$ cat config.mk
export PLATFORM = asap7
export DESIGN_NAME = multibuffer_packer_flat
export DESIGN_NICKNAME = d
export VERILOG_FILES = /design/src/rtl/multibuffer_packer_if.sv /design/src/rtl/multibuffer_packer.sv /design/src/flat_wrapper.sv
export SDC_FILE = /design/constraint.sdc
export NUM_CORES = 1
export LEC_CHECK = 0
export BUFFER_PORTS_ARGS = -buffer_cell BUFx2_ASAP7_75t_R
export CAP_MARGIN = 40
export CORE_ASPECT_RATIO = 0.9
export CORE_MARGIN = 2
export CORE_UTILIZATION = 54
export CORNER = BC
export DETAILED_ROUTE_END_ITERATION = 8
export HOLD_SLACK_MARGIN = 3.0
export MAX_ROUTING_LAYER = M5
export PLACE_DENSITY_LB_ADDON = 0.3
export SLEW_MARGIN = 20
export SYNTH_ARGS = -nofsm -noshare
export SYNTH_HDL_FRONTEND = slang
export SYNTH_SLANG_ARGS = --single-unit
$ cat constraint.sdc
# times in ps, capacitances in fF
create_clock -name clk -period 199 [get_ports clk]
set_input_delay 39.8 -clock clk [delete_from_list [all_inputs] [get_ports clk]]
set_output_delay 39.8 -clock clk [all_outputs]
set_load 0.5 [all_outputs]
$ cat src/rtl/multibuffer_packer_if.sv
// Bundle for multibuffer_packer: narrow producer side, queue write side
// and accumulator status.
interface multibuffer_packer_if #(
  parameter int DW = 64,
  parameter int QW = 128,
  parameter int CW = 2
);
  logic          in_valid;
  logic [DW-1:0] in_data;
  logic          in_ready;
  logic          flush;
  logic          write_en;
  logic [QW-1:0] data_out;
  logic          waitrequest;
  logic [CW-1:0] lane_cnt;
  logic          busy;

  modport master (
    output in_valid, in_data, flush, waitrequest,
    input  in_ready, write_en, data_out, lane_cnt, busy
  );

  modport slave (
    input  in_valid, in_data, flush, waitrequest,
    output in_ready, write_en, data_out, lane_cnt, busy
  );
endinterface

$ cat src/rtl/multibuffer_packer.sv
// Narrow-to-wide write gearbox feeding multibuffer_queue; lane 0 is LSBs.
// Optional MULTIBUFFER_PACKER_STATS_EN adds words_written/pad_lanes.
module multibuffer_packer #(
  parameter int DATA_IN_WIDTH = 64,
  parameter int Q_DATA_WIDTH  = 128,
  parameter logic [DATA_IN_WIDTH-1:0] PAD_VALUE = '0
) (
  input  logic clk,
  input  logic rst_n,
  multibuffer_packer_if.slave bus
`ifdef MULTIBUFFER_PACKER_STATS_EN
  ,
  output logic [31:0] words_written,
  output logic [31:0] pad_lanes
`endif
);
  localparam int R  = Q_DATA_WIDTH / DATA_IN_WIDTH;
  localparam int CW = $clog2(R) + 1;
  localparam logic [CW-1:0] FULL = CW'(R);

  logic [R-1:0][DATA_IN_WIDTH-1:0] acc_q, acc_d;
  logic [R-1:0][DATA_IN_WIDTH-1:0] word;
  logic [CW-1:0] cnt_q, cnt_d;
  logic [CW-1:0] pad_n;
  logic [Q_DATA_WIDTH-1:0] dout_q, dout_d;
  logic we_q, we_d;
  logic pend_q, pend_d;
  logic out_free, rdy, accept, xfer, fl;

  assign out_free = !we_q || !bus.waitrequest;
  assign rdy = !pend_q && (cnt_q != FULL || out_free);
  assign accept = bus.in_valid && rdy;
  assign fl = pend_q || bus.flush;

  always_comb begin
    acc_d  = acc_q;
    cnt_d  = cnt_q;
    we_d   = we_q && bus.waitrequest;
    dout_d = dout_q;
    pend_d = pend_q;
    xfer   = 1'b0;
    word   = acc_q;
    pad_n  = '0;
    // A stalled full word leaves first; a new beat then restarts lane 0.
    if (cnt_q == FULL && out_free) begin
      xfer  = 1'b1;
      cnt_d = '0;
    end
    if (accept) begin
      for (int i = 0; i < R; i++)
        if (CW'(i) == cnt_d) acc_d[i] = bus.in_data;
      cnt_d = cnt_d + CW'(1);
    end
    if (!xfer && cnt_d == FULL && out_free) begin
      xfer  = 1'b1;
      word  = acc_d;
      cnt_d = '0;
    end
    // Flush pads after packing this cycle's beat; waits if out is busy.
    if (fl) begin
      if (cnt_d == '0) begin
        pend_d = 1'b0;
      end else if (!xfer && out_free) begin
        xfer  = 1'b1;
        pad_n = FULL - cnt_d;
        for (int i = 0; i < R; i++)
          word[i] = (CW'(i) < cnt_d) ? acc_d[i] : PAD_VALUE;
        cnt_d  = '0;
        pend_d = 1'b0;
      end else begin
        pend_d = 1'b1;
      end
    end
    if (xfer) begin
      we_d   = 1'b1;
      dout_d = word;
    end
  end

  always_ff @(posedge clk or negedge rst_n) begin
    if (!rst_n) begin
      acc_q  <= '0;
      cnt_q  <= '0;
      we_q   <= 1'b0;
      dout_q <= '0;
      pend_q <= 1'b0;
    end else begin
      acc_q  <= acc_d;
      cnt_q  <= cnt_d;
      we_q   <= we_d;
      dout_q <= dout_d;
      pend_q <= pend_d;
    end
  end

  assign bus.in_ready = rdy;
  assign bus.write_en = we_q;
  assign bus.data_out = dout_q;
  assign bus.lane_cnt = cnt_q;
  assign bus.busy     = (cnt_q != '0) || we_q;

`ifdef MULTIBUFFER_PACKER_STATS_EN
  logic [31:0] ww_q, pl_q;

  always_ff @(posedge clk or negedge rst_n) begin
    if (!rst_n) begin
      ww_q <= '0;
      pl_q <= '0;
    end else begin
      ww_q <= ww_q + 32'(we_q && !bus.waitrequest);
      pl_q <= pl_q + 32'(pad_n);
    end
  end

  assign words_written = ww_q;
  assign pad_lanes     = pl_q;
`endif
endmodule

$ cat src/flat_wrapper.sv
// flat-port wrapper written by rule: the top's interface ports become plain ports
module multibuffer_packer_flat 
#(
  parameter int DATA_IN_WIDTH = 64,
  parameter int Q_DATA_WIDTH  = 128,
  parameter logic [DATA_IN_WIDTH-1:0] PAD_VALUE = '0
)
  (clk, rst_n, bus_in_valid, bus_in_data, bus_flush, bus_waitrequest, bus_in_ready, bus_write_en, bus_data_out, bus_lane_cnt, bus_busy);
  multibuffer_packer_if #(.DW(64), .QW(128), .CW(2)) bus_i ();
  input  logic clk;
  input  logic rst_n;
  input wire logic [$bits(bus_i.in_valid)-1:0] bus_in_valid;
  input wire logic [$bits(bus_i.in_data)-1:0] bus_in_data;
  input wire logic [$bits(bus_i.flush)-1:0] bus_flush;
  input wire logic [$bits(bus_i.waitrequest)-1:0] bus_waitrequest;
  output wire logic [$bits(bus_i.in_ready)-1:0] bus_in_ready;
  output wire logic [$bits(bus_i.write_en)-1:0] bus_write_en;
  output wire logic [$bits(bus_i.data_out)-1:0] bus_data_out;
  output wire logic [$bits(bus_i.lane_cnt)-1:0] bus_lane_cnt;
  output wire logic [$bits(bus_i.busy)-1:0] bus_busy;
  assign bus_i.in_valid = bus_in_valid;
  assign bus_i.in_data = bus_in_data;
  assign bus_i.flush = bus_flush;
  assign bus_i.waitrequest = bus_waitrequest;
  assign bus_in_ready = bus_i.in_ready;
  assign bus_write_en = bus_i.write_en;
  assign bus_data_out = bus_i.data_out;
  assign bus_lane_cnt = bus_i.lane_cnt;
  assign bus_busy = bus_i.busy;
  multibuffer_packer #(.DATA_IN_WIDTH(DATA_IN_WIDTH), .Q_DATA_WIDTH(Q_DATA_WIDTH), .PAD_VALUE(PAD_VALUE)) u_core (.clk(clk), .rst_n(rst_n), .bus(bus_i));
endmodule
==> results_dict.tcl, run 1 <==
set metrics [dict create \
    vias_per_cell 7.26 \
    drt_iter0_markers 383 \
    syn_area_um2 227 \
    grt_max_degree 63 \
    cts_tree "built" \
    grt_pass1_wl_um 8440 \
    syn2layout_area_growth_pct 24.7 \
    status "complete, but fails checks" \
    critPathKind "reg -> reg" \
    startpoint_type "flip-flop" \
    dpl.cell_count 2178 \
    core-area_um2 413 \
    worst_slack_ps -44.1 \
    ys_seq_area_share_pct 43.4 \
    vias 16710 \
    dieHeight_um 23.4 \
    routabilityCongestion 0.619 \
    numPortBuffers 201 \
    routed_wl_um 5670 \
    die_area_um2 600 \
    ioPinCount 202 \
    insertion_delay_ps 67 \
    setup_viol 166 \
    synth_xor_xnor_area_share_pct 0 \
    drc 0 \
    rows 71 \
    fin_skew_ps 5.61 \
    final-max-slew-violation-count 0 \
    critPathMaxFanout 32 \
    ys_top_cells_by_area "DFFASRHQNx1 (43%), OA31x2 (12%), NAND2x1 (7.2%)" \
    synth_seq_cells 260 \
    max_slew.worst_pin.slew_ps 94.0 \
    nets 2218 \
    rsz0062_at_grt "yes" \
    overflow 0 \
    syn_area_per_cell_um2 0.145 \
    min_from "bus_in_data[43]" \
    arrival_ps 291 \
    hold_class "in -> reg" \
    firstDrtPassIters 4 \
    grt_pass1_vias 15007 \
    synth_simple_gate_area_share_pct 19.5 \
    drive_above_1_share_pct 49.4 \
    synth_comb_area_leader "compound AO/OA/AOI/OAI gates" \
    drv_cap 0 \
    relSlewSlack_pct 70.6 \
    synth_fa_ha_area_share_pct 0 \
    power.total_w 0.0147 \
    synth_top_area_share_pct 43.4 \
    cts_max_path_buffers 3 \
    cts-root-buf "BUFx8" \
    period_share_pct 122 \
    synthDistinctLibCells 33 \
    grt_util_all_layers_pct 14.1 \
    worstPathRequired_ps 247 \
    leakagePower_nw 156 \
    layout_min_cycle_time_ps 243 \
    violations "negative setup slack" \
    setup.worst_path.start "u_core.pend_q" \
    end_kind "flip-flop" \
    post_drt_wl_per_cell_um 2.47 \
    fillers 2072 \
    synth_cells 1565 \
    fin_cells 2301 \
    die_w_um 25.6 \
    max_clock_freq_mhz 4110 \
    synth_compound_area_share_pct 26.8 \
    ant_nets 0 \
    cts_made_buffers 16 \
    timing.rr.start "u_core.pend_q" \
    htree_levels 1 \
    initial_core_util_pct 54.9 \
    yosysWarnings 1 \
    cts.sinks 260 \
    hold_violations 0 \
    vdd_drop_max_mv 20.8 \
    yosysTopAreaCell "DFFASRHQNx1" \
    clkTransAtPathRegs_ps 15 \
    dp_hpwl_um 3850 \
    p_per_area_mw_per_mm2 52000 \
    antenna_cells 0 \
]
==> area by class of cell <==
class / instances / area (um2) / area share [%]
sequential: 260 / 98.6 / 34.8
tie: 260 / 11.4 / 4.02
tap: 142 / 4.14 / 1.46
inverter: 260 / 11.5 / 4.06
clock buffer: 20 / 5.60 / 1.98
clock inverter: 8 / 0.991 / 0.350
multi-input combinational: 916 / 106 / 37.6
timing repair buffer: 435 / 44.6 / 15.8
==> synthesized netlist by cell type <==
master / count
AND2x2: 126
AND2x4: 1
AND3x1: 1
AND3x2: 1
AND4x1: 2
AO211x2: 2
AO21x1: 64
AO22x1: 9
AO22x2: 54
AO31x2: 4
AO32x2: 1
AOI21x1: 3
AOI221x1: 1
BUFx2: 72
BUFx3: 19
BUFx4f: 20
BUFx6f: 17
DFFASRHQNx1: 260
INVx1: 257
INVx2: 2
INVx4: 1
NAND2x1: 186
NAND3x1: 2
NOR2x1: 1
OA211x2: 66
OA21x2: 76
OA22x2: 2
OA31x2: 129
OAI21x1: 1
OR2x2: 118
OR3x1: 65
OR4x1: 1
TIEHIx1: 1
==> critical path, cell delays in order (launching register included) <==
cell and delay [ps]:
DFFASRHQNx1 43, BUFx6f 18, BUFx6f 15, INVx1 11, OA21x2 18, AND4x1 29
BUFx10 21, AND2x2 26, OA31x2 19
==> flip-flops by register name, summed over array words and instances (netlist names) <==
signal and cells:
u_core.bus.write_en 1, u_core.bus.data_out 128, u_core.acc_q 128, u_core.bus.lane_cnt 2, u_core.pend_q 1
==> per-stage QoR <==
stage          util [%]  setup WS [ps]  hold slack, ps  area [um2]  setup TNS (ps)
2_1_floorplan         -          -13.2            22.9         241           -1533
5_1_grt            68.5          -45.9            2.42         283           -4571
3_5_place_dp       63.5          -30.9            46.5         262           -3572
6_report           68.5          -44.1            5.27         283           -3685
3_3_place_gp       63.5          -29.3            47.9         262           -3227
4_1_cts            67.3          -27.7            3.09         278           -3031
==> timing repair <==
| action | CTS | global route |
|---|---|---|
| pin swaps | 7 | 7 |
| hold endpoints to repair | 51 | 25 |
| setup buffers | 19 | 14 |
| hold buffers | 25 | 21 |
| setup endpoints to repair | 191 | 181 |
| gates cloned | 9 | 8 |
| gates resized for setup | 83 | 40 |
==> cells in the final DEF, fill, tap and decap left out, drive strengths merged, types with 3 or more instances in the layout <==
cell,instances
AO22,63
DFFASRHQN,260
INV,267
AO21,64
OA211,66
OR2,118
OA31,129
OR3,65
AO31,4
BUF,455
AOI21,3
AND2,127
OA21,76
TIEHI,260
NAND2,186
==> cells by family after synthesis <==
family	after synthesis
buffers and inverters	388
flip-flops	260
AO/OA/AOI/OAI	412
AND/OR/NAND/NOR	504
other	1
==> routing by layer <==
layer  vias to the layer above  track usage (%)  wire [um]
M7                           -                -          0
M6                           0                -          0
M5                           0             2.23        184
M4                         161             3.08        704
M3                        1221             21.9       2790
M2                        9350             25.8       2000
M1                        5978                -          -
==> report_power, final <==
| group | internal (W) | switching [W] | leakage (nW) |
|---|---|---|---|
| Clock | 0.000820 | 0.000763 | 6.21 |
| Combinational | 0.00501 | 0.00387 | 119 |
| Sequential | 0.00358 | 0.000660 | 31.5 |
| Total | 0.00942 | 0.00530 | 156 |
==> worst paths after layout <==
path | slack [ps] | end | cells past startpoint
max | -44 | u_core.bus.data_out[88] | 8
min | 5 | u_core.acc_q[107] | 3
max reg2reg | -44 | u_core.bus.data_out[88] | 8
min reg2reg | 48 | u_core.bus.data_out[2] | 2
max in group asynchronous | 146 | u_core.acc_q[53] | 3
min in group asynchronous | 11 | u_core.bus.data_out[82] | 3
No activity file was read; power rests on OpenSTA's default activity.
==> run 2: changes to the inputs <==
CORE_ASPECT_RATIO = 0.6   (was 0.9)
CORE_UTILIZATION = 30   (was 54)
==> run 2 against run 1 <==
The flow still finishes with violations (negative setup slack). Cell area up 4.2%. Sequential power about the same. Critical path depth up 1. Utilization down 29 points. Global-route usage down 4.4 points. Clock skew up 1.5 ps. Critical path type unchanged.
==> results_dict.tcl, run 2 (synthesized netlist as in run 1, its figures left out) <==
set metrics [dict create \
    power.internal_w 0.00991 \
    critical_path.most_common_cell "BUFx6f" \
    reg2reg_slack_ps -46 \
    vdd_drop_max_mv 11.8 \
    startpoint_type "flip-flop" \
    post_drt_wl_per_cell_um 2.68 \
    ioPinCount 202 \
    use_m2_pct 19.1 \
    grt_max_degree 44 \
    relSlewSlack_pct 66.1 \
    p_per_area_mw_per_mm2 52000 \
    arrival_ps 296 \
    die_w_um 39.5 \
    end_kind "flip-flop" \
    layout_min_cycle_time_ps 245 \
    cts-root-buf "BUFx8" \
    drc 0 \
    final-max-slew-violation-count 0 \
    fin_util_pct 39.6 \
    rsz0062_at_grt "yes" \
    grt.m3_usage_pct 14.4 \
    period_share_pct 123 \
    grt_use_m4_pct 1.55 \
    path_cells "BUFx6f, BUFx12f, BUFx6f, OA31x2, AO22x2, BUFx12f, BUFx6f, OA211x2, OA31x2" \
    grt_pass1_vias 15489 \
    clkTransAtPathRegs_ps 18 \
    hold_violations 0 \
    max_clock_freq_mhz 4080 \
    worst_slack_ps -45.9 \
    nets 2298 \
    switching_share_pct 35.4 \
    grt_util_all_layers_pct 9.75 \
    cts_max_path_buffers 3 \
    routed_wl_um 6510 \
    violations "negative setup slack" \
    cts_made_buffers 16 \
    drv_cap 0 \
    fillers 3533 \
    overflow 0 \
    status "complete, but fails checks" \
    critPathTopFamily "compound AO/OA/AOI/OAI gates" \
    final_cell_mix "BUFx2 (265), DFFASRHQNx1 (260), TIEHIx1 (260)" \
    routabilityCongestion 0.597 \
    core-area_um2 746 \
    slowest_stage "DFFASRHQNx1" \
    initial_core_util_pct 30.4 \
    dieHeight_um 25.3 \
    antenna_cells 0 \
    numPortBuffers 201 \
    seq_power_share_pct 27.6 \
    grt_pass1_wl_um 9450 \
    vias 17308 \
    ant_nets 0 \
    p_switching_w 0.00544 \
    drt_iter0_markers 393 \
    firstDrtPassIters 4 \
    max_slew.worst_pin.slew_ps 109 \
    placed_area_um2 269 \
    htree_levels 1 \
    layout.cells.most_common "BUFx2" \
    die_area_um2 1000 \
    drive_above_1_share_pct 51.4 \
    cpPeakStageDelay_ps 44 \
    cts_tree "built" \
    crit_buf_inv 5 \
    critPathMaxFanout 12 \
    dp_hpwl_um 4580 \
    worstPathRequired_ps 250 \
    syn2layout_area_growth_pct 30.0 \
    hold_class "in -> reg" \
    vias_per_cell 7.11 \
    power.total_w 0.0153 \
    setup_viol 193 \
    leakagePower_nw 168 \
    cts.sinks 260 \
    grt-busiest-layer "M2" \
    critPathKind "reg -> reg" \
    final_area_um2 295 \
    p_clk_share_pct 10.7 \
    comb_power_share_pct 61.7 \
    rows 78 \
    fin_skew_ps 7.13 \
    insertion_delay_ps 67 \
]
==> run 2: area by class of cell <==
type | count | area, um2 | share of cell area (%)
clock inverter | 2 | 0.394 | 0.133
multi-input combinational | 916 | 107 | 36.1
tap | 196 | 5.72 | 1.94
sequential | 260 | 98.6 | 33.4
timing repair buffer | 515 | 54.5 | 18.5
tie | 260 | 11.4 | 3.85
clock buffer | 25 | 6.43 | 2.18
inverter | 260 | 11.5 | 3.89
==> run 2: final timing paths <==
check	endpoint	cells past startpoint	start
setup / recovery	u_core.bus.data_out[111]	9	u_core.bus.lane_cnt[0]
setup reg to reg	u_core.bus.data_out[111]	9	u_core.bus.lane_cnt[0]
min in group asynchronous	u_core.acc_q[82]	3	rst_n
max in group asynchronous	u_core.bus.data_out[91]	3	rst_n
hold reg to reg	u_core.bus.data_out[6]	2	u_core.bus.data_out[6]
hold / removal	u_core.acc_q[104]	3	bus_in_data[40]
==> run 2: metal layers <==
| layer | vias to the layer above | wire (um) |
|---|---|---|
| M1 | 6138 | - |
| M2 | 9982 | 2840 |
| M3 | 1019 | 2950 |
| M4 | 169 | 506 |
| M5 | 0 | 216 |
| M6 | 0 | 0 |
| M7 | - | 0 |
==> run 2: worst register-to-register path: cells and delay by family (launching register included) <==
family          cells  stage delay, ps
compound gates      4              88
buf+inv             5              97
flops               1              44
==> run 2: power by group through the flow <==
stage	logic (W)	clock network (W)	registers (W)
CTS	0.00906	0.00168	0.00424
detailed placement	0.00838	0	0.00428
global route	0.00989	0.00173	0.00429
finish	0.00947	0.00164	0.00424
floorplan	0.00644	0	0.00420
global placement	0.00832	0	0.00427
==> run 2: what timing repair did <==
action	in CTS	in global routing
endpoints found under the setup margin	158	199
gates cloned	7	7
gates resized for setup	97	53
pin swaps	11	7
endpoints found under the hold margin	137	2
hold buffers	67	1
setup buffers	21	32
==> run 2: through the flow <==
step                      TNS, ps  hold slack (ps)  setup slack [ps]  cells
final                       -5971             12.4             -45.9   2434
after global routing        -7006             8.56             -49.1   2434
after detailed placement    -3097             48.4             -30.2   2277
after CTS                   -4037             3.15             -35.0   2398
after global placement      -2941             48.5             -28.5   2277
after floorplan             -1533             22.9             -13.2   1824
==> run 3: changes to the inputs <==
CELL_PAD_IN_SITES_DETAIL_PLACEMENT = 1   (was unset)
CELL_PAD_IN_SITES_GLOBAL_PLACEMENT = 1   (was unset)
==> run 3 against run 2 <==
The run still ends with negative setup slack unresolved. Largest power group unchanged. Setup slack got worse by 6.1 ps. Non-clock buffer count up 20. Utilization rose by 0.32 points. Clock skew down 0.75 ps. Combinational power rose by 3.0%. Critical endpoint is now u_core.bus.data_out[51]. Critical path depth rose by 1. Clock power about the same. Cell count rose by 0.86%. Global-route usage grew 0.63 points.
==> results_dict.tcl, run 3 (synthesized netlist as in run 1, its figures left out) <==
set metrics [dict create \
    status "complete, but fails checks" \
    violations "negative setup slack" \
    syn2layout_area_growth_pct 31.1 \
    startpoint_type "flip-flop" \
    p_per_area_mw_per_mm2 52600 \
    fin_util_pct 39.9 \
    routabilityCongestion 0.599 \
    r2r-end "u_core.bus.data_out[51]" \
    numPortBuffers 201 \
    layout.cells.most_common "BUFx2" \
    relSlewSlack_pct 63.9 \
    vias 17175 \
    initial_core_util_pct 30.4 \
    end_kind "flip-flop" \
    layout_min_cycle_time_ps 251 \
    drive_above_1_share_pct 52.3 \
    clkTransAtPathRegs_ps 16 \
    wl_m4_um 533 \
    cts_made_buffers 16 \
    worstPathRequired_ps 258 \
    grt_pass1_vias 16159 \
    fin_skew_ps 6.37 \
    core-area_um2 746 \
    pre_cts_ws_ps -33.2 \
    dr_wl_m3_um 3140 \
    cts-root-buf "BUFx8" \
    vias_per_cell 7.00 \
    nets 2318 \
    post_drt_wl_per_cell_um 2.81 \
    drt_iter0_markers 320 \
    wl_m2_um 3010 \
    fillers 4438 \
    setup_viol 199 \
    cts_max_path_buffers 3 \
    firstDrtPassIters 4 \
    critPathKind "reg -> reg" \
    cts.sinks 260 \
    dp_hpwl_um 4720 \
    rsz0062_at_grt "yes" \
    critPathMaxFanout 8 \
    final-max-slew-violation-count 0 \
    die_w_um 39.5 \
    max_slew.worst_pin.slew_ps 116 \
    rows 78 \
    critical_path.most_common_cell "BUFx6f" \
    arrival_ps 310 \
    slowest_stage "DFFASRHQNx1" \
    ant_nets 0 \
    drc 0 \
    overflow 0 \
    power.total_w 0.0156 \
    critPathCapture "u_core.bus.data_out[51]" \
    reg2reg_slack_ps -52 \
    r2r_cells 10 \
    path_cells "BUFx3, BUFx6f, BUFx6f, AO211x2, AO32x2, BUFx12f, BUFx6f, BUFx6f, BUFx12f, AO22x2" \
    final_cell_mix "BUFx2 (265), DFFASRHQNx1 (260), TIEHIx1 (260)" \
    antenna_cells 0 \
    cpPeakStageDelay_ps 47 \
    leakagePower_nw 171 \
    ioPinCount 202 \
    routed_wl_um 6900 \
    cts_tree "built" \
    timing.rr.start "u_core.bus.lane_cnt[0]" \
    die_area_um2 1000 \
    hold_violations 0 \
    drv_cap 0 \
    dieHeight_um 25.3 \
    grt_pass1_wl_um 10000 \
    period_share_pct 126 \
    vdd_drop_max_mv 13.6 \
    worst_slack_ps -52.0 \
    max_clock_freq_mhz 3980 \
    insertion_delay_ps 66 \
    grt_max_degree 36 \
    setup.worst_path.start "u_core.bus.lane_cnt[0]" \
    htree_levels 1 \
    hold_class "in -> reg" \
    grt_util_all_layers_pct 10.4 \
]
## run 3: changes by cell type in the layout (fill, tap and decap cells not counted), moves of 2 or more
cell | previous run | this run
BUFx3 | 97 | 109
BUFx8 | 8 | 5
BUFx6f | 96 | 113
NAND2x1 | 167 | 156
INVx4 | 0 | 2
BUFx4 | 4 | 6
BUFx12f | 39 | 34
BUFx12 | 2 | 4
BUFx4f | 12 | 7
NAND2x2 | 19 | 30
## run 3: worst min path at each step
stage,from,end,slack (ps),cells past startpoint
floorplan,rst_n,u_core.acc_q[0],23,0
global placement,u_core.bus.data_out[62],u_core.bus.data_out[62],49,2
CTS,bus_in_data[21],u_core.acc_q[85],3,3
finish,bus_in_data[37],u_core.acc_q[37],8,3
detailed placement,u_core.bus.data_out[35],u_core.bus.data_out[35],48,2
global route,bus_in_data[21],u_core.acc_q[21],3,3
## run 3: layer usage
layer	GRT usage, %	vias to the layer above	share of wire, %
M1	-	6178	-
M7	-	-	0
M5	1.49	0	3.2
M6	-	0	0
M2	19.7	9998	44
M4	2.17	161	7.7
M3	15.5	838	46
## run 3: area by class of cell
cell class	instances	area, um2	share of cell area [%]
sequential	260	98.6	33.1
clock buffer	24	6.21	2.09
multi-input combinational	916	107	36.1
clock inverter	4	0.554	0.186
tap	196	5.72	1.92
inverter	260	11.5	3.87
tie	260	11.4	3.82
timing repair buffer	535	56.1	18.9
## run 3: stage by stage
| step | instances | hold WS [ps] | TNS, ps | area, um2 |
|---|---|---|---|---|
| after floorplan | 1824 | 22.9 | -1533 | 241 |
| after global placement | 2265 | 48.7 | -3321 | 268 |
| after detailed placement | 2265 | 48.2 | -3517 | 268 |
| after CTS | 2433 | 3.15 | -5972 | 294 |
| after global routing | 2455 | 3.23 | -7854 | 297 |
| final | 2455 | 8.42 | -6708 | 297 |
## run 3: where the power goes
group          total [W]  internal, W  switching, W
clock            0.00164     0.000883      0.000761
sequential       0.00425      0.00358      0.000662
combinational    0.00975      0.00559       0.00416
## run 3: what timing repair did
| item | CTS | global route |
|---|---|---|
| hold buffers | 66 | 0 |
| cloned | 16 | 3 |
| setup buffers | 59 | 22 |
| pin swaps | 4 | 8 |
| hold endpoints to repair | 132 | 0 |
| resized for setup | 133 | 41 |
| setup endpoints to repair | 182 | 203 |
## run 3: critical path, delay by kind of cell, from the launching register on
kind            cells  cell delay (ps)
buf+inv             7              112
compound gates      3               71
flops               1               47
